--- config.mk ---
export PLATFORM = asap7
export DESIGN_NAME = pb_event_decoder_flat
export DESIGN_NICKNAME = d
export VERILOG_FILES = /design/src/rtl/pb_event_pkg.sv /design/src/rtl/pb_event_decoder_if.sv /design/src/rtl/pb_channel_fsm.sv /design/src/rtl/pb_event_decoder.sv /design/src/flat_wrapper.sv
export SDC_FILE = /design/constraint.sdc
export NUM_CORES = 1
export LEC_CHECK = 0
export ABC_AREA = 1
export BUFFER_PORTS_ARGS = -buffer_cell BUFx2_ASAP7_75t_R
export CORE_ASPECT_RATIO = 2
export CORE_MARGIN = 1
export CORE_UTILIZATION = 48
export CORNER = BC
export DETAILED_ROUTE_END_ITERATION = 8
export PLACE_DENSITY = 0.65
export SLEW_MARGIN = 25
export SYNTH_ARGS = -nofsm -noshare
export SYNTH_HDL_FRONTEND = slang
export SYNTH_HIERARCHICAL = 1
export SYNTH_MINIMUM_KEEP_SIZE = 0
export SYNTH_SLANG_ARGS = --single-unit
--- constraint.sdc ---
# times in ps, capacitances in fF
create_clock -name clk -period 240 [get_ports clk]
set_input_delay 12 -clock clk [delete_from_list [all_inputs] [get_ports clk]]
set_output_delay 12 -clock clk [all_outputs]
set_load 3 [all_outputs]
--- src/rtl/pb_event_pkg.sv ---
// Shared types for the push-button event decoder: channel state encoding,
// per-channel event bundle and a parameter range helper.
package pb_event_pkg;

  typedef enum logic [2:0] {
    IDLE,
    DEB1,
    PRESS1,
    LONG,
    GAP,
    DEB2,
    WAIT_REL
  } pb_state_t;

  typedef struct packed {
    logic short;
    logic long_;
    logic double_;
    logic held;
  } pb_evt_t;

  // True when v is representable in an unsigned counter of w bits.
  function automatic bit pb_fits(int unsigned v, int unsigned w);
    return (w >= 32) || (v < (32'd1 << w));
  endfunction

endpackage

--- src/rtl/pb_event_decoder_if.sv ---
// Button level inputs and per-channel event outputs of the decoder.
interface pb_event_decoder_if #(
  parameter int N_CH = 4
);
  logic [N_CH-1:0] pb;
  logic [N_CH-1:0] short_p;
  logic [N_CH-1:0] long_p;
  logic [N_CH-1:0] double_p;
  logic [N_CH-1:0] held;

  modport master (output pb, input short_p, long_p, double_p, held);
  modport slave  (input pb, output short_p, long_p, double_p, held);
endinterface

--- src/rtl/pb_channel_fsm.sv ---
// One button channel: 2-flop synchroniser, gesture FSM and shared timer.
// Events are registered so each pulse lasts exactly one cycle.
module pb_channel_fsm
  import pb_event_pkg::*;
#(
  parameter int DEBOUNCE_P = 300,
  parameter int LONG_T     = 5000,
  parameter int DCLICK_EN  = 1,
  parameter int DCLICK_T   = 2000,
  parameter int REPEAT_T   = 0,
  parameter int CNT_W      = 16
) (
  input  logic    clk,
  input  logic    rst,
  input  logic    pb,
  output pb_evt_t evt
);

  if (DEBOUNCE_P < 1 || LONG_T < 1 || DCLICK_T < 1 || REPEAT_T < 0) begin : g_bad_min
    $error("pb_channel_fsm: timing parameters out of range");
  end
  if (!pb_fits(DEBOUNCE_P, CNT_W) || !pb_fits(LONG_T, CNT_W) ||
      !pb_fits(DCLICK_T, CNT_W) || !pb_fits(REPEAT_T, CNT_W)) begin : g_bad_width
    $error("pb_channel_fsm: CNT_W too narrow for timing parameters");
  end

  localparam int REP_LAST_I = (REPEAT_T > 0) ? REPEAT_T - 1 : 0;
  localparam logic [CNT_W-1:0] DEB_LAST  = CNT_W'(DEBOUNCE_P - 1);
  localparam logic [CNT_W-1:0] LONG_LAST = CNT_W'(LONG_T - 1);
  localparam logic [CNT_W-1:0] DCLK_LAST = CNT_W'(DCLICK_T - 1);
  localparam logic [CNT_W-1:0] REP_LAST  = CNT_W'(REP_LAST_I);
  localparam logic [CNT_W-1:0] CNT_ONE   = CNT_W'(1);

  logic [1:0]       sync_q;
  logic             s_pb;
  pb_state_t        state_q, state_d;
  logic [CNT_W-1:0] cnt_q, cnt_d;
  pb_evt_t          evt_d;

  assign s_pb = sync_q[1];

  always_comb begin
    state_d = state_q;
    cnt_d   = cnt_q + CNT_ONE;
    evt_d   = '0;
    case (state_q)
      IDLE: if (s_pb) state_d = DEB1;
      DEB1: begin
        if (!s_pb)                 state_d = IDLE;
        else if (cnt_q == DEB_LAST) state_d = PRESS1;
      end
      PRESS1: begin
        if (!s_pb) begin
          if (DCLICK_EN != 0) state_d = GAP;
          else begin
            state_d     = IDLE;
            evt_d.short = 1'b1;
          end
        end else if (cnt_q == LONG_LAST) begin
          state_d     = LONG;
          evt_d.long_ = 1'b1;
        end
      end
      LONG: begin
        if (!s_pb) state_d = IDLE;
        else if (REPEAT_T > 0 && cnt_q == REP_LAST) begin
          evt_d.long_ = 1'b1;
          cnt_d       = '0;
        end else if (cnt_q == '1) cnt_d = cnt_q;
      end
      // A press landing on the expiry cycle beats the pending short_p.
      GAP: begin
        if (s_pb) state_d = DEB2;
        else if (cnt_q == DCLK_LAST) begin
          state_d     = IDLE;
          evt_d.short = 1'b1;
        end
      end
      DEB2: begin
        if (!s_pb) begin
          state_d     = IDLE;
          evt_d.short = 1'b1;
        end else if (cnt_q == DEB_LAST) begin
          state_d       = WAIT_REL;
          evt_d.double_ = 1'b1;
        end
      end
      WAIT_REL: if (!s_pb) state_d = IDLE;
      default:  state_d = IDLE;
    endcase
    if (state_d != state_q) cnt_d = '0;
    evt_d.held = (state_d == LONG);
  end

  always_ff @(posedge clk or posedge rst) begin
    if (rst) begin
      sync_q  <= '0;
      state_q <= IDLE;
      cnt_q   <= '0;
      evt     <= '0;
    end else begin
      sync_q  <= {sync_q[0], pb};
      state_q <= state_d;
      cnt_q   <= cnt_d;
      evt     <= evt_d;
    end
  end

endmodule

--- src/rtl/pb_event_decoder.sv ---
// Multi-channel push-button decoder: N_CH independent channel FSMs whose
// event bundles are unpacked onto the per-event output vectors.
module pb_event_decoder
  import pb_event_pkg::*;
#(
  parameter int N_CH       = 4,
  parameter int DEBOUNCE_P = 300,
  parameter int LONG_T     = 5000,
  parameter int DCLICK_EN  = 1,
  parameter int DCLICK_T   = 2000,
  parameter int REPEAT_T   = 0,
  parameter int CNT_W      = 16
) (
  input logic clk,
  input logic rst,
  pb_event_decoder_if.slave bus
);

  pb_evt_t [N_CH-1:0] evt;

  for (genvar i = 0; i < N_CH; i++) begin : g_ch
    pb_channel_fsm #(
      .DEBOUNCE_P (DEBOUNCE_P),
      .LONG_T     (LONG_T),
      .DCLICK_EN  (DCLICK_EN),
      .DCLICK_T   (DCLICK_T),
      .REPEAT_T   (REPEAT_T),
      .CNT_W      (CNT_W)
    ) u_fsm (
      .clk (clk),
      .rst (rst),
      .pb  (bus.pb[i]),
      .evt (evt[i])
    );
    assign bus.short_p[i]  = evt[i].short;
    assign bus.long_p[i]   = evt[i].long_;
    assign bus.double_p[i] = evt[i].double_;
    assign bus.held[i]     = evt[i].held;
  end

endmodule
--- src/flat_wrapper.sv ---
// flat-port wrapper written by rule: the top's interface ports become plain ports
module pb_event_decoder_flat import pb_event_pkg::*;
#(
  parameter int N_CH       = 4,
  parameter int DEBOUNCE_P = 300,
  parameter int LONG_T     = 5000,
  parameter int DCLICK_EN  = 1,
  parameter int DCLICK_T   = 2000,
  parameter int REPEAT_T   = 0,
  parameter int CNT_W      = 16
)
  (clk, rst, bus_pb, bus_short_p, bus_long_p, bus_double_p, bus_held);
  pb_event_decoder_if #(.N_CH(N_CH)) bus_i ();
  input logic clk;
  input logic rst;
  input wire logic [$bits(bus_i.pb)-1:0] bus_pb;
  output wire logic [$bits(bus_i.short_p)-1:0] bus_short_p;
  output wire logic [$bits(bus_i.long_p)-1:0] bus_long_p;
  output wire logic [$bits(bus_i.double_p)-1:0] bus_double_p;
  output wire logic [$bits(bus_i.held)-1:0] bus_held;
  assign bus_i.pb = bus_pb;
  assign bus_short_p = bus_i.short_p;
  assign bus_long_p = bus_i.long_p;
  assign bus_double_p = bus_i.double_p;
  assign bus_held = bus_i.held;
  pb_event_decoder #(.N_CH(N_CH), .DEBOUNCE_P(DEBOUNCE_P), .LONG_T(LONG_T), .DCLICK_EN(DCLICK_EN), .DCLICK_T(DCLICK_T), .REPEAT_T(REPEAT_T), .CNT_W(CNT_W)) u_core (.clk(clk), .rst(rst), .bus(bus_i));
endmodule
==> results of run 1 <==
critical path, stage by stage, from the launching register on:
cell and delay, ps:
DFFASRHQNx1 57, NOR2x1 17, NAND2x2 13, INVx4 9, NAND2x2 9, NOR2x2 12
AND2x4 18, NAND3x2 12, OR4x1 31, BUFx6f 20, OAI21x1 9
registers in the layout, indices dropped and copies added, names as in the netlist:
register	cells
u_core/g_ch.u_fsm/evt	16
u_core/g_ch.u_fsm/state_q	12
u_core/g_ch.u_fsm/cnt_q	64
u_core/g_ch.u_fsm/sync_q	8
layer usage:
layer | vias up | global-route usage [%] | wire (µm)
M7 | - | 0 | 0
M6 | 0 | 0 | 0
M5 | 0 | 2.35 | 37
M4 | 23 | 1.35 | 48
M3 | 89 | 20.7 | 1210
M2 | 3840 | 13.3 | 572
M1 | 2850 | - | -
layout make-up:
type,instances,area (µm²),share of cell area [%]
clock inverter,7,0.904,0.687
inverter,127,6.11,4.64
timing repair buffer,129,11.2,8.52
tie,100,4.37,3.32
tap,160,4.67,3.54
clock buffer,9,1.57,1.20
multi-input combinational,572,64.9,49.3
sequential,100,37.9,28.8
logic make-up (layout without fill, tap and decap cells):
kind of cell	Yosys count	count (layout)
flip-flops	100	100
AO/OA/AOI/OAI	105	105
other	4	100
AND/OR/NAND/NOR	410	411
buffers and inverters	166	272
XOR/XNOR	56	56
per-stage QoR:
step / cells / hold WS, ps / setup TNS [ps] / cell area [µm²] / utilization (%)
final: 1204 / 7.84 / 0 / 132 / 56.2
after global routing: 1204 / 11.4 / -0.667 / 132 / 56.2
after CTS: 1186 / 0.126 / 0 / 130 / 55.4
after detailed placement: 1156 / 13.3 / 0 / 126 / 53.9
after global placement: 1156 / 13.2 / 0 / 126 / 53.9
after floorplan: 937 / 2.03 / 0 / 118 / -
where the power goes:
part	switching (mW)	leakage, nW	internal, mW
clock network	0.252	1.92	0.193
registers	0.0714	10.3	0.468
logic	0.535	63.6	0.328
what timing repair did:
action	in CTS	in global routing
hold buffers	14	2
endpoints found under the setup margin	0	56
hold endpoints to repair	4	2
setup buffers	0	15
resized for setup	0	2
worst paths after layout:
check                                                from                               to  cells after the start
max                         u_core/g_ch[3].u_fsm/cnt_q[2]   u_core/g_ch[3].u_fsm/cnt_q[11]                     10
min                                                   rst  u_core/g_ch[0].u_fsm/state_q[1]                      2
max reg2reg                 u_core/g_ch[3].u_fsm/cnt_q[2]   u_core/g_ch[3].u_fsm/cnt_q[11]                     10
min reg2reg                u_core/g_ch[0].u_fsm/sync_q[0]   u_core/g_ch[0].u_fsm/sync_q[1]                      1
max in group asynchronous                             rst      u_core/g_ch[0].u_fsm/evt[3]                      2
min in group clk                                bus_pb[1]   u_core/g_ch[1].u_fsm/sync_q[0]                      5
layout by cell type, fill, tap and decap left out, drive strengths merged:
| cell | Yosys | final |
|---|---|---|
| OAI21 | 68 | 68 |
| OR2 | 8 | 8 |
| AND5 | 6 | 6 |
| CKINVDC | 0 | 1 |
| AO21 | 6 | 6 |
| INV | 127 | 133 |
| OR4 | 2 | 2 |
| AND4 | 4 | 4 |
| AND2 | 24 | 24 |
| OA21 | 10 | 10 |
| DFFASRHQN | 100 | 100 |
| XOR2 | 42 | 42 |
| NOR2 | 143 | 143 |
| AOI21 | 21 | 21 |
| NAND2 | 153 | 154 |
| NOR3 | 22 | 22 |
| BUF | 39 | 138 |
| TIEHI | 4 | 100 |
| AND3 | 20 | 20 |
| NAND3 | 28 | 28 |
| XNOR2 | 14 | 14 |
==> flow_metrics.tcl, run 1 <==
set metrics [dict create \
    status "completed" \
    ys_ff_latch 100 \
    hold_class "input pin to asynchronous set/reset pin" \
    vias_per_cell 5.65 \
    maxSlewViolCount 0 \
    synth_area_leader_cell "DFFASRHQNx1" \
    wire_per_inst_um 1.55 \
    portBuffers 21 \
    crit_fanout 12 \
    dp_hpwl_mm 1.51 \
    final.period_utilization_pct 96.9 \
    syn_area_um2 114 \
    hold_violations 0 \
    synth_area_leaders "DFFASRHQNx1 (33%), NAND2x1 (9.6%), NOR2x1 (9.4%)" \
    numCtsBuffers 9 \
    layout_min_cycle_time_ps 232 \
    yosysSeqAreaShare_pct 33.3 \
    insertedDiodeCount 0 \
    grt_pass1_wl_mm 3.13 \
    synthArstFlopShare_pct 100 \
    total_power_mw 1.85 \
    synthTopCellsByCount "NAND2x1 (125), NOR2x1 (123), INVx1 (106)" \
    cp-end-kind "flip-flop" \
    insertion_delay_ps 45 \
    area_growth_syn_to_layout_pct 15.6 \
    dp_slack_ps 4.00 \
    synth_cells 841 \
    ir_drop_mv 7.18 \
    cp.arrival_ps 262 \
    worst_pin_slew_ps 164 \
    dieArea_um2 307 \
    power_leakage_nw 75.8 \
    yosys.area_share.simple_pct 38.4 \
    drc 0 \
    yosysWarnings 37 \
    slew_headroom_pct 48.7 \
    fmax_ghz 4.30 \
    synth_comb_area_leader "simple AND/OR/NAND/NOR gates" \
    drive_above_1_share_pct 31.1 \
    grt_overflow 0 \
    postSynthAreaPerCell_um2 0.135 \
    drtIter0Drc 81 \
    synth_ff_type "DFFASRHQNx1" \
    synth_adder_area_share_pct 0 \
    crit_required_ps 269 \
    cts_tree "done" \
    cellPowerDensity_nw_per_um2 14000 \
    rows 80 \
    fp.dieH_um 23.8 \
    fp.coreArea_um2 234 \
    synth-compound-area-share_pct 10.5 \
    initial_core_util_pct 48.6 \
    synth-xor-area-share_pct 7.89 \
    pin_count 22 \
    maxCapViolations 0 \
    drtAntennaViolNets 0 \
    path_class "flip-flop to flip-flop" \
    clkSlewWorstSetupHoldPaths_ps 16 \
    worst_slack_ps 7.56 \
    clock_sinks 100 \
    first_global_vias 6935 \
    via_count 6802 \
    startpoint_type "flip-flop" \
    synth.distinct_cells 34 \
    clock_skew_ps 3.65 \
    yosys.area.top_type_share_pct 33.3 \
    finalSetupViolCount 0 \
    final_nets 1045 \
    clk_path_buf_depth 2 \
    r2r_setup_slack_ps 8 \
    drt-pass1-iter-count 2 \
    n_fill_cell 1367 \
    cts.htree.levels 3 \
    finalWirelength_mm 1.87 \
    grt_use_total_pct 7.95 \
    gp_congestion 0.517 \
    grt_max_degree 26 \
    root_buffer "BUFx8" \
    yosysMostFrequentCell "NAND2x1" \
    die_w_um 12.9 \
]
No activity file was read; power rests on OpenSTA's default activity.
==> inputs of run 2 (changes only) <==
--- a/config.mk
+++ b/config.mk
@@ -13,9 +13,11 @@
 export CORNER = BC
 export DETAILED_ROUTE_END_ITERATION = 8
 export PLACE_DENSITY = 0.65
+export SETUP_SLACK_MARGIN = 30.0
 export SLEW_MARGIN = 25
 export SYNTH_ARGS = -nofsm -noshare
 export SYNTH_HDL_FRONTEND = slang
 export SYNTH_HIERARCHICAL = 1
 export SYNTH_MINIMUM_KEEP_SIZE = 0
 export SYNTH_SLANG_ARGS = --single-unit
+export TNS_END_PERCENT = 5
==> flow_metrics.tcl, run 2 (synthesized netlist as in run 1, its figures left out) <==
set metrics [dict create \
    r2r_cells 12 \
    maxSlewViolCount 0 \
    r2r_setup_slack_ps 14 \
    area_growth_syn_to_layout_pct 21.1 \
    n_fill_cell 1271 \
    drtIter0Drc 70 \
    rsz0062_at_grt "true" \
    finalSetupViolCount 0 \
    power_leakage_nw 85.0 \
    status "completed" \
    drc 0 \
    path_class "flip-flop to flip-flop" \
    cp-end-kind "flip-flop" \
    final.period_utilization_pct 94.0 \
    fp.coreArea_um2 234 \
    dieArea_um2 307 \
    rows 80 \
    first_global_vias 7205 \
    grt_overflow 0 \
    dp.cells 1159 \
    hold_class "input pin to flip-flop" \
    wl_m2_um 629 \
    min_path_cells 4 \
    root_buffer "BUFx8" \
    grt_max_degree 26 \
    seq_area_um2 37.9 \
    hold_violations 0 \
    clk_path_buf_depth 2 \
    slew_headroom_pct 48.8 \
    worstPathCellList "NOR2x2, INVx3, NOR2x2, NAND2x2, NOR2x2, AO21x2, INVx1, OAI21x1, NAND2x1, NAND2x2, BUFx6f, OAI21x1" \
    fin_tns_setup_ps 0 \
    via_count 7175 \
    min_from "bus_pb[2]" \
    timing.hold.ws_ps 2.49 \
    insertedDiodeCount 0 \
    fmax_ghz 4.43 \
    cp_top_family "simple AND/OR/NAND/NOR gates" \
    multi_input_area_um2 65.3 \
    largest_reg_flops 64 \
    cts_tree "done" \
    cp_slowest_cell "DFFASRHQNx1" \
    finalWirelength_mm 2.07 \
    ir_drop_mv 8.83 \
    slowest_delay_ps 51 \
    startpoint_type "flip-flop" \
    cellPowerDensity_nw_per_um2 14500 \
    r2r-start "u_core/g_ch[1].u_fsm/cnt_q[0]" \
    critPathBufInv 3 \
    crit_path_frequent_cell "NOR2x2" \
    grt_use_total_pct 8.70 \
    largestRegisters "u_core/g_ch.u_fsm/cnt_q: 64 flops, u_core/g_ch.u_fsm/evt: 16 flops, u_core/g_ch.u_fsm/state_q: 12 flops" \
    clock_sinks 100 \
    crit_fanout 10 \
    vias_per_cell 5.68 \
    layout_min_cycle_time_ps 226 \
    crit_required_ps 270 \
    dp_hpwl_mm 1.59 \
    maxCapViolations 0 \
    clkSlewWorstSetupHoldPaths_ps 17 \
    pin_count 22 \
    mostFrequentLayoutCells "BUFx3 (138), NAND2x1 (123), NOR2x1 (120)" \
    worst_pin_slew_ps 164 \
    fp.dieH_um 23.8 \
    drt-pass1-iter-count 2 \
    wire_per_inst_um 1.64 \
    die_w_um 12.9 \
    final-instance-count-excl-fill 1264 \
    initial_core_util_pct 48.6 \
    insertion_delay_ps 44 \
    cts.htree.levels 3 \
    clock_skew_ps 3.77 \
    cp.arrival_ps 256 \
    r2r_end "u_core/g_ch[1].u_fsm/cnt_q[13]" \
    gp_congestion 0.518 \
    wl_m4_um 51 \
    hold_end "u_core/g_ch[2].u_fsm/sync_q[0]" \
    numCtsBuffers 9 \
    layout_commonest_cell "BUFx3" \
    final_nets 1105 \
    drtAntennaViolNets 0 \
    drive_above_1_share_pct 36.1 \
    m3_length_mm 1.35 \
    regMostFlops "u_core/g_ch.u_fsm/cnt_q" \
    grt_pass1_wl_mm 3.38 \
    portBuffers 21 \
]
==> run 2: cell types whose count changed in the layout (fill, tap and decap cells not counted), moves of 2 or more <==
cell / previous run / this run
INVx1: 106 / 98
BUFx4f: 0 / 2
NOR2x1: 123 / 120
INVx2: 8 / 16
INVx5: 4 / 0
BUFx6f: 8 / 14
BUFx3: 84 / 138
BUFx12: 0 / 2
NOR2x2: 20 / 23
==> run 2: where the power goes <==
group | total (mW) | switching [mW] | leakage (nW) | internal (mW)
logic | 0.990 | 0.582 | 72.5 | 0.408
registers | 0.532 | 0.0647 | 10.3 | 0.468
clock network | 0.484 | 0.224 | 2.20 | 0.260
==> run 2: worst reg2reg max path, delay by kind of cell, from the launching register on <==
kind / cells / stage delay (ps)
simple gates: 6 / 78
flops: 1 / 51
compound gates: 3 / 43
buf+inv: 3 / 41
==> run 2: worst max-delay path by stage <==
stage | startpoint | endpoint | slack, ps | depth (start not counted)
floorplan | u_core/g_ch[3].u_fsm/cnt_q[0] | u_core/g_ch[3].u_fsm/cnt_q[0] | 15 | 11
global placement | u_core/g_ch[0].u_fsm/cnt_q[0] | u_core/g_ch[0].u_fsm/cnt_q[5] | 9 | 10
detailed placement | u_core/g_ch[0].u_fsm/cnt_q[0] | u_core/g_ch[0].u_fsm/cnt_q[1] | 7 | 10
CTS | u_core/g_ch[2].u_fsm/cnt_q[5] | u_core/g_ch[2].u_fsm/cnt_q[11] | 15 | 12
global route | u_core/g_ch[3].u_fsm/cnt_q[3] | u_core/g_ch[3].u_fsm/cnt_q[7] | 6 | 10
finish | u_core/g_ch[1].u_fsm/cnt_q[0] | u_core/g_ch[1].u_fsm/cnt_q[13] | 14 | 12
==> run 2: timing repair <==
action / CTS / global route
setup endpoints to repair: 64 / 64
hold buffers: 14 / 0
gates resized for setup: 13 / 10
cloned: 3 / 0
setup buffers: 47 / 25
endpoints found under the hold margin: 4 / 0
pin swaps: 31 / 38
==> run 2: layer usage <==
metal,GRT usage (%),share of wire [%]
M5,2.61,2.2
M4,1.05,2.5
M7,0,0
M6,0,0
M2,14.3,30
M3,23.2,65
==> run 2: area by class of cell <==
cell class / count / share of cell area, %
Multi-Input combinational cell: 572 / 47.3
Inverter: 127 / 4.51
Clock buffer: 14 / 1.71
Tap cell: 160 / 3.38
Clock inverter: 2 / 0.127
Timing Repair Buffer: 189 / 12.3
Sequential cell: 100 / 27.5
Tie cell: 100 / 3.17
==> run 2: per-stage QoR <==
stage | utilization [%] | worst slack [ps] | instance area [µm²] | power (mW)
after floorplan | - | 14.9 | 118 | 1.33
after global placement | 54.0 | 9.48 | 127 | 1.35
after detailed placement | 54.0 | 7.26 | 127 | 1.35
after CTS | 57.7 | 15.3 | 135 | 1.98
after global routing | 58.8 | 6.18 | 138 | 2.08
final | 58.8 | 14.5 | 138 | 2.01
==> inputs of run 3 (changes only) <==
--- a/config.mk
+++ b/config.mk
@@ -7,10 +7,11 @@
 export LEC_CHECK = 0
 export ABC_AREA = 1
 export BUFFER_PORTS_ARGS = -buffer_cell BUFx2_ASAP7_75t_R
-export CORE_ASPECT_RATIO = 2
+export CORE_ASPECT_RATIO = 0.9
 export CORE_MARGIN = 1
 export CORE_UTILIZATION = 48
 export CORNER = BC
+export CTS_BUF_LIST = BUFx8_ASAP7_75t_R
 export DETAILED_ROUTE_END_ITERATION = 8
 export PLACE_DENSITY = 0.65
 export SETUP_SLACK_MARGIN = 30.0
==> flow_metrics.tcl, run 3 (synthesized netlist as in run 1, its figures left out) <==
set metrics [dict create \
    status "completed" \
    pin_count 22 \
    crit_start "u_core/g_ch[1].u_fsm/cnt_q[8]" \
    rsz0062_at_grt "true" \
    rows 53 \
    dpl_cell_area_um2 124 \
    grt_max_degree 26 \
    path_class "flip-flop to flip-flop" \
    final_nets 1087 \
    drtIter0Drc 69 \
    r2r-start "u_core/g_ch[1].u_fsm/cnt_q[8]" \
    wl_m2_um 786 \
    fp.coreArea_um2 232 \
    dieArea_um2 303 \
    busiest_layer "M2" \
    fin_tns_setup_ps 0 \
    hold_violations 0 \
    cp.arrival_ps 254 \
    drive_above_1_share_pct 34.3 \
    crit_end "u_core/g_ch[1].u_fsm/cnt_q[9]" \
    die_w_um 18.2 \
    drc 0 \
    r2r_setup_slack_ps 15 \
    cp-end-kind "flip-flop" \
    worst_pin_slew_ps 158 \
    crit_required_ps 269 \
    insertedDiodeCount 0 \
    dp_hpwl_mm 1.33 \
    cts_tree "done" \
    n_fill_cell 1304 \
    m3_length_um 902 \
    timing.hold.ws_ps 2.46 \
    seq_area_um2 37.9 \
    ir_drop_mv 9.48 \
    via_count 7179 \
    multi_input_area_um2 64.8 \
    use_m3_pct 15.0 \
    clkSlewWorstSetupHoldPaths_ps 15 \
    final.period_utilization_pct 93.9 \
    grt_use_total_pct 7.57 \
    vias_per_cell 6.02 \
    initial_core_util_pct 49.1 \
    regMostFlops "u_core/g_ch.u_fsm/cnt_q" \
    finalSetupViolCount 0 \
    wire_per_inst_um 1.51 \
    startpoint_type "flip-flop" \
    gp_congestion 0.548 \
    layout_min_cycle_time_ps 225 \
    hold_class "input pin to flip-flop" \
    area_growth_syn_to_layout_pct 17.8 \
    first_global_vias 6750 \
    grtUsagem4_pct 1.68 \
    grt_overflow 0 \
    finalWirelength_mm 1.81 \
    wl_m4_um 90 \
    min_path_cells 4 \
    drt-pass1-iter-count 2 \
    r2r_end "u_core/g_ch[1].u_fsm/cnt_q[9]" \
    grt_pass1_wl_mm 3.04 \
    largest_reg_flops 64 \
    numCtsBuffers 9 \
    cellPowerDensity_nw_per_um2 14300 \
    insertion_delay_ps 43 \
    maxSlewViolCount 0 \
    fmax_ghz 4.44 \
    clock_sinks 100 \
    r2r_cells 12 \
    maxCapViolations 0 \
    portBuffers 21 \
    largestRegisters "u_core/g_ch.u_fsm/cnt_q: 64 flops, u_core/g_ch.u_fsm/evt: 16 flops, u_core/g_ch.u_fsm/state_q: 12 flops" \
    postLayoutCellArea_um2 134 \
    mostFrequentLayoutCells "NAND2x1 (123), NOR2x1 (123), BUFx3 (118)" \
    root_buffer "BUFx8" \
    slew_headroom_pct 50.6 \
    cts.htree.levels 3 \
    clk_path_buf_depth 2 \
    crit_fanout 7 \
    drtAntennaViolNets 0 \
    fp.dieH_um 16.6 \
    power_leakage_nw 82.5 \
    clock_skew_ps 3.79 \
    use_m2_pct 18.9 \
]
==> run 3: area by class of cell <==
type / instances / area share [%]
multi-input cells: 571 / 48.3
flip-flops and latches: 100 / 28.3
tie cells: 100 / 3.26
well taps: 106 / 2.30
clock inverters: 6 / 0.337
inverters: 127 / 4.62
clock buffers: 10 / 1.30
repair buffers: 172 / 11.6
==> run 3: critical path: stages (launching register included) <==
cell,delay [ps]
DFFASRHQNx1,50
INVx1,13
NAND2x1,13
NOR2x1,14
NAND2x2,13
NOR2x2,12
AO21x2,22
INVx1,9
OAI21x1,8
NAND2x1,15
NAND2x2,11
BUFx6f,17
OAI21x1,9
==> run 3: metal layers <==
layer	share of wire, %	vias up
M1	-	2933
M2	44	4045
M3	50	174
M4	5.0	27
M5	1.4	0
M6	0	0
M7	0	-
==> run 3: worst min path at each step <==
stage	start	end	slack, ps
after floorplan	bus_pb[0]	u_core/g_ch[0].u_fsm/sync_q[0]	2
after global placement	bus_pb[1]	u_core/g_ch[1].u_fsm/sync_q[0]	13
after detailed placement	bus_pb[0]	u_core/g_ch[0].u_fsm/sync_q[0]	13
after CTS	bus_pb[2]	u_core/g_ch[2].u_fsm/sync_q[0]	0.5
after global routing	bus_pb[3]	u_core/g_ch[3].u_fsm/sync_q[0]	1
final	bus_pb[2]	u_core/g_ch[2].u_fsm/sync_q[0]	2
==> run 3: timing repair <==
| item | 4_1_cts | 5_1_grt |
|---|---|---|
| gates resized for setup | 9 | 4 |
| hold buffers | 14 | 0 |
| setup endpoints to repair | 64 | 64 |
| setup buffers | 53 | 15 |
| gates cloned | 1 | 2 |
| hold endpoints to repair | 4 | 0 |
| pin swaps | 25 | 16 |
==> run 3: power by group <==
part           leakage (nW)  total [mW]  switching (mW)  internal (mW)
Clock                  1.83       0.430           0.228          0.201
Combinational          70.4       0.959           0.554          0.405
Sequential             10.3       0.532          0.0641          0.468
==> run 3: stage by stage <==
step	setup WS, ps	utilization (%)	power [mW]	std cells
6_report	14.6	57.9	1.92	1192
2_1_floorplan	14.9	-	1.33	937
5_1_grt	7.04	57.9	1.99	1192
3_3_place_gp	6.62	53.4	1.36	1091
3_5_place_dp	5.42	53.4	1.36	1091
4_1_cts	18.2	57.2	1.90	1175
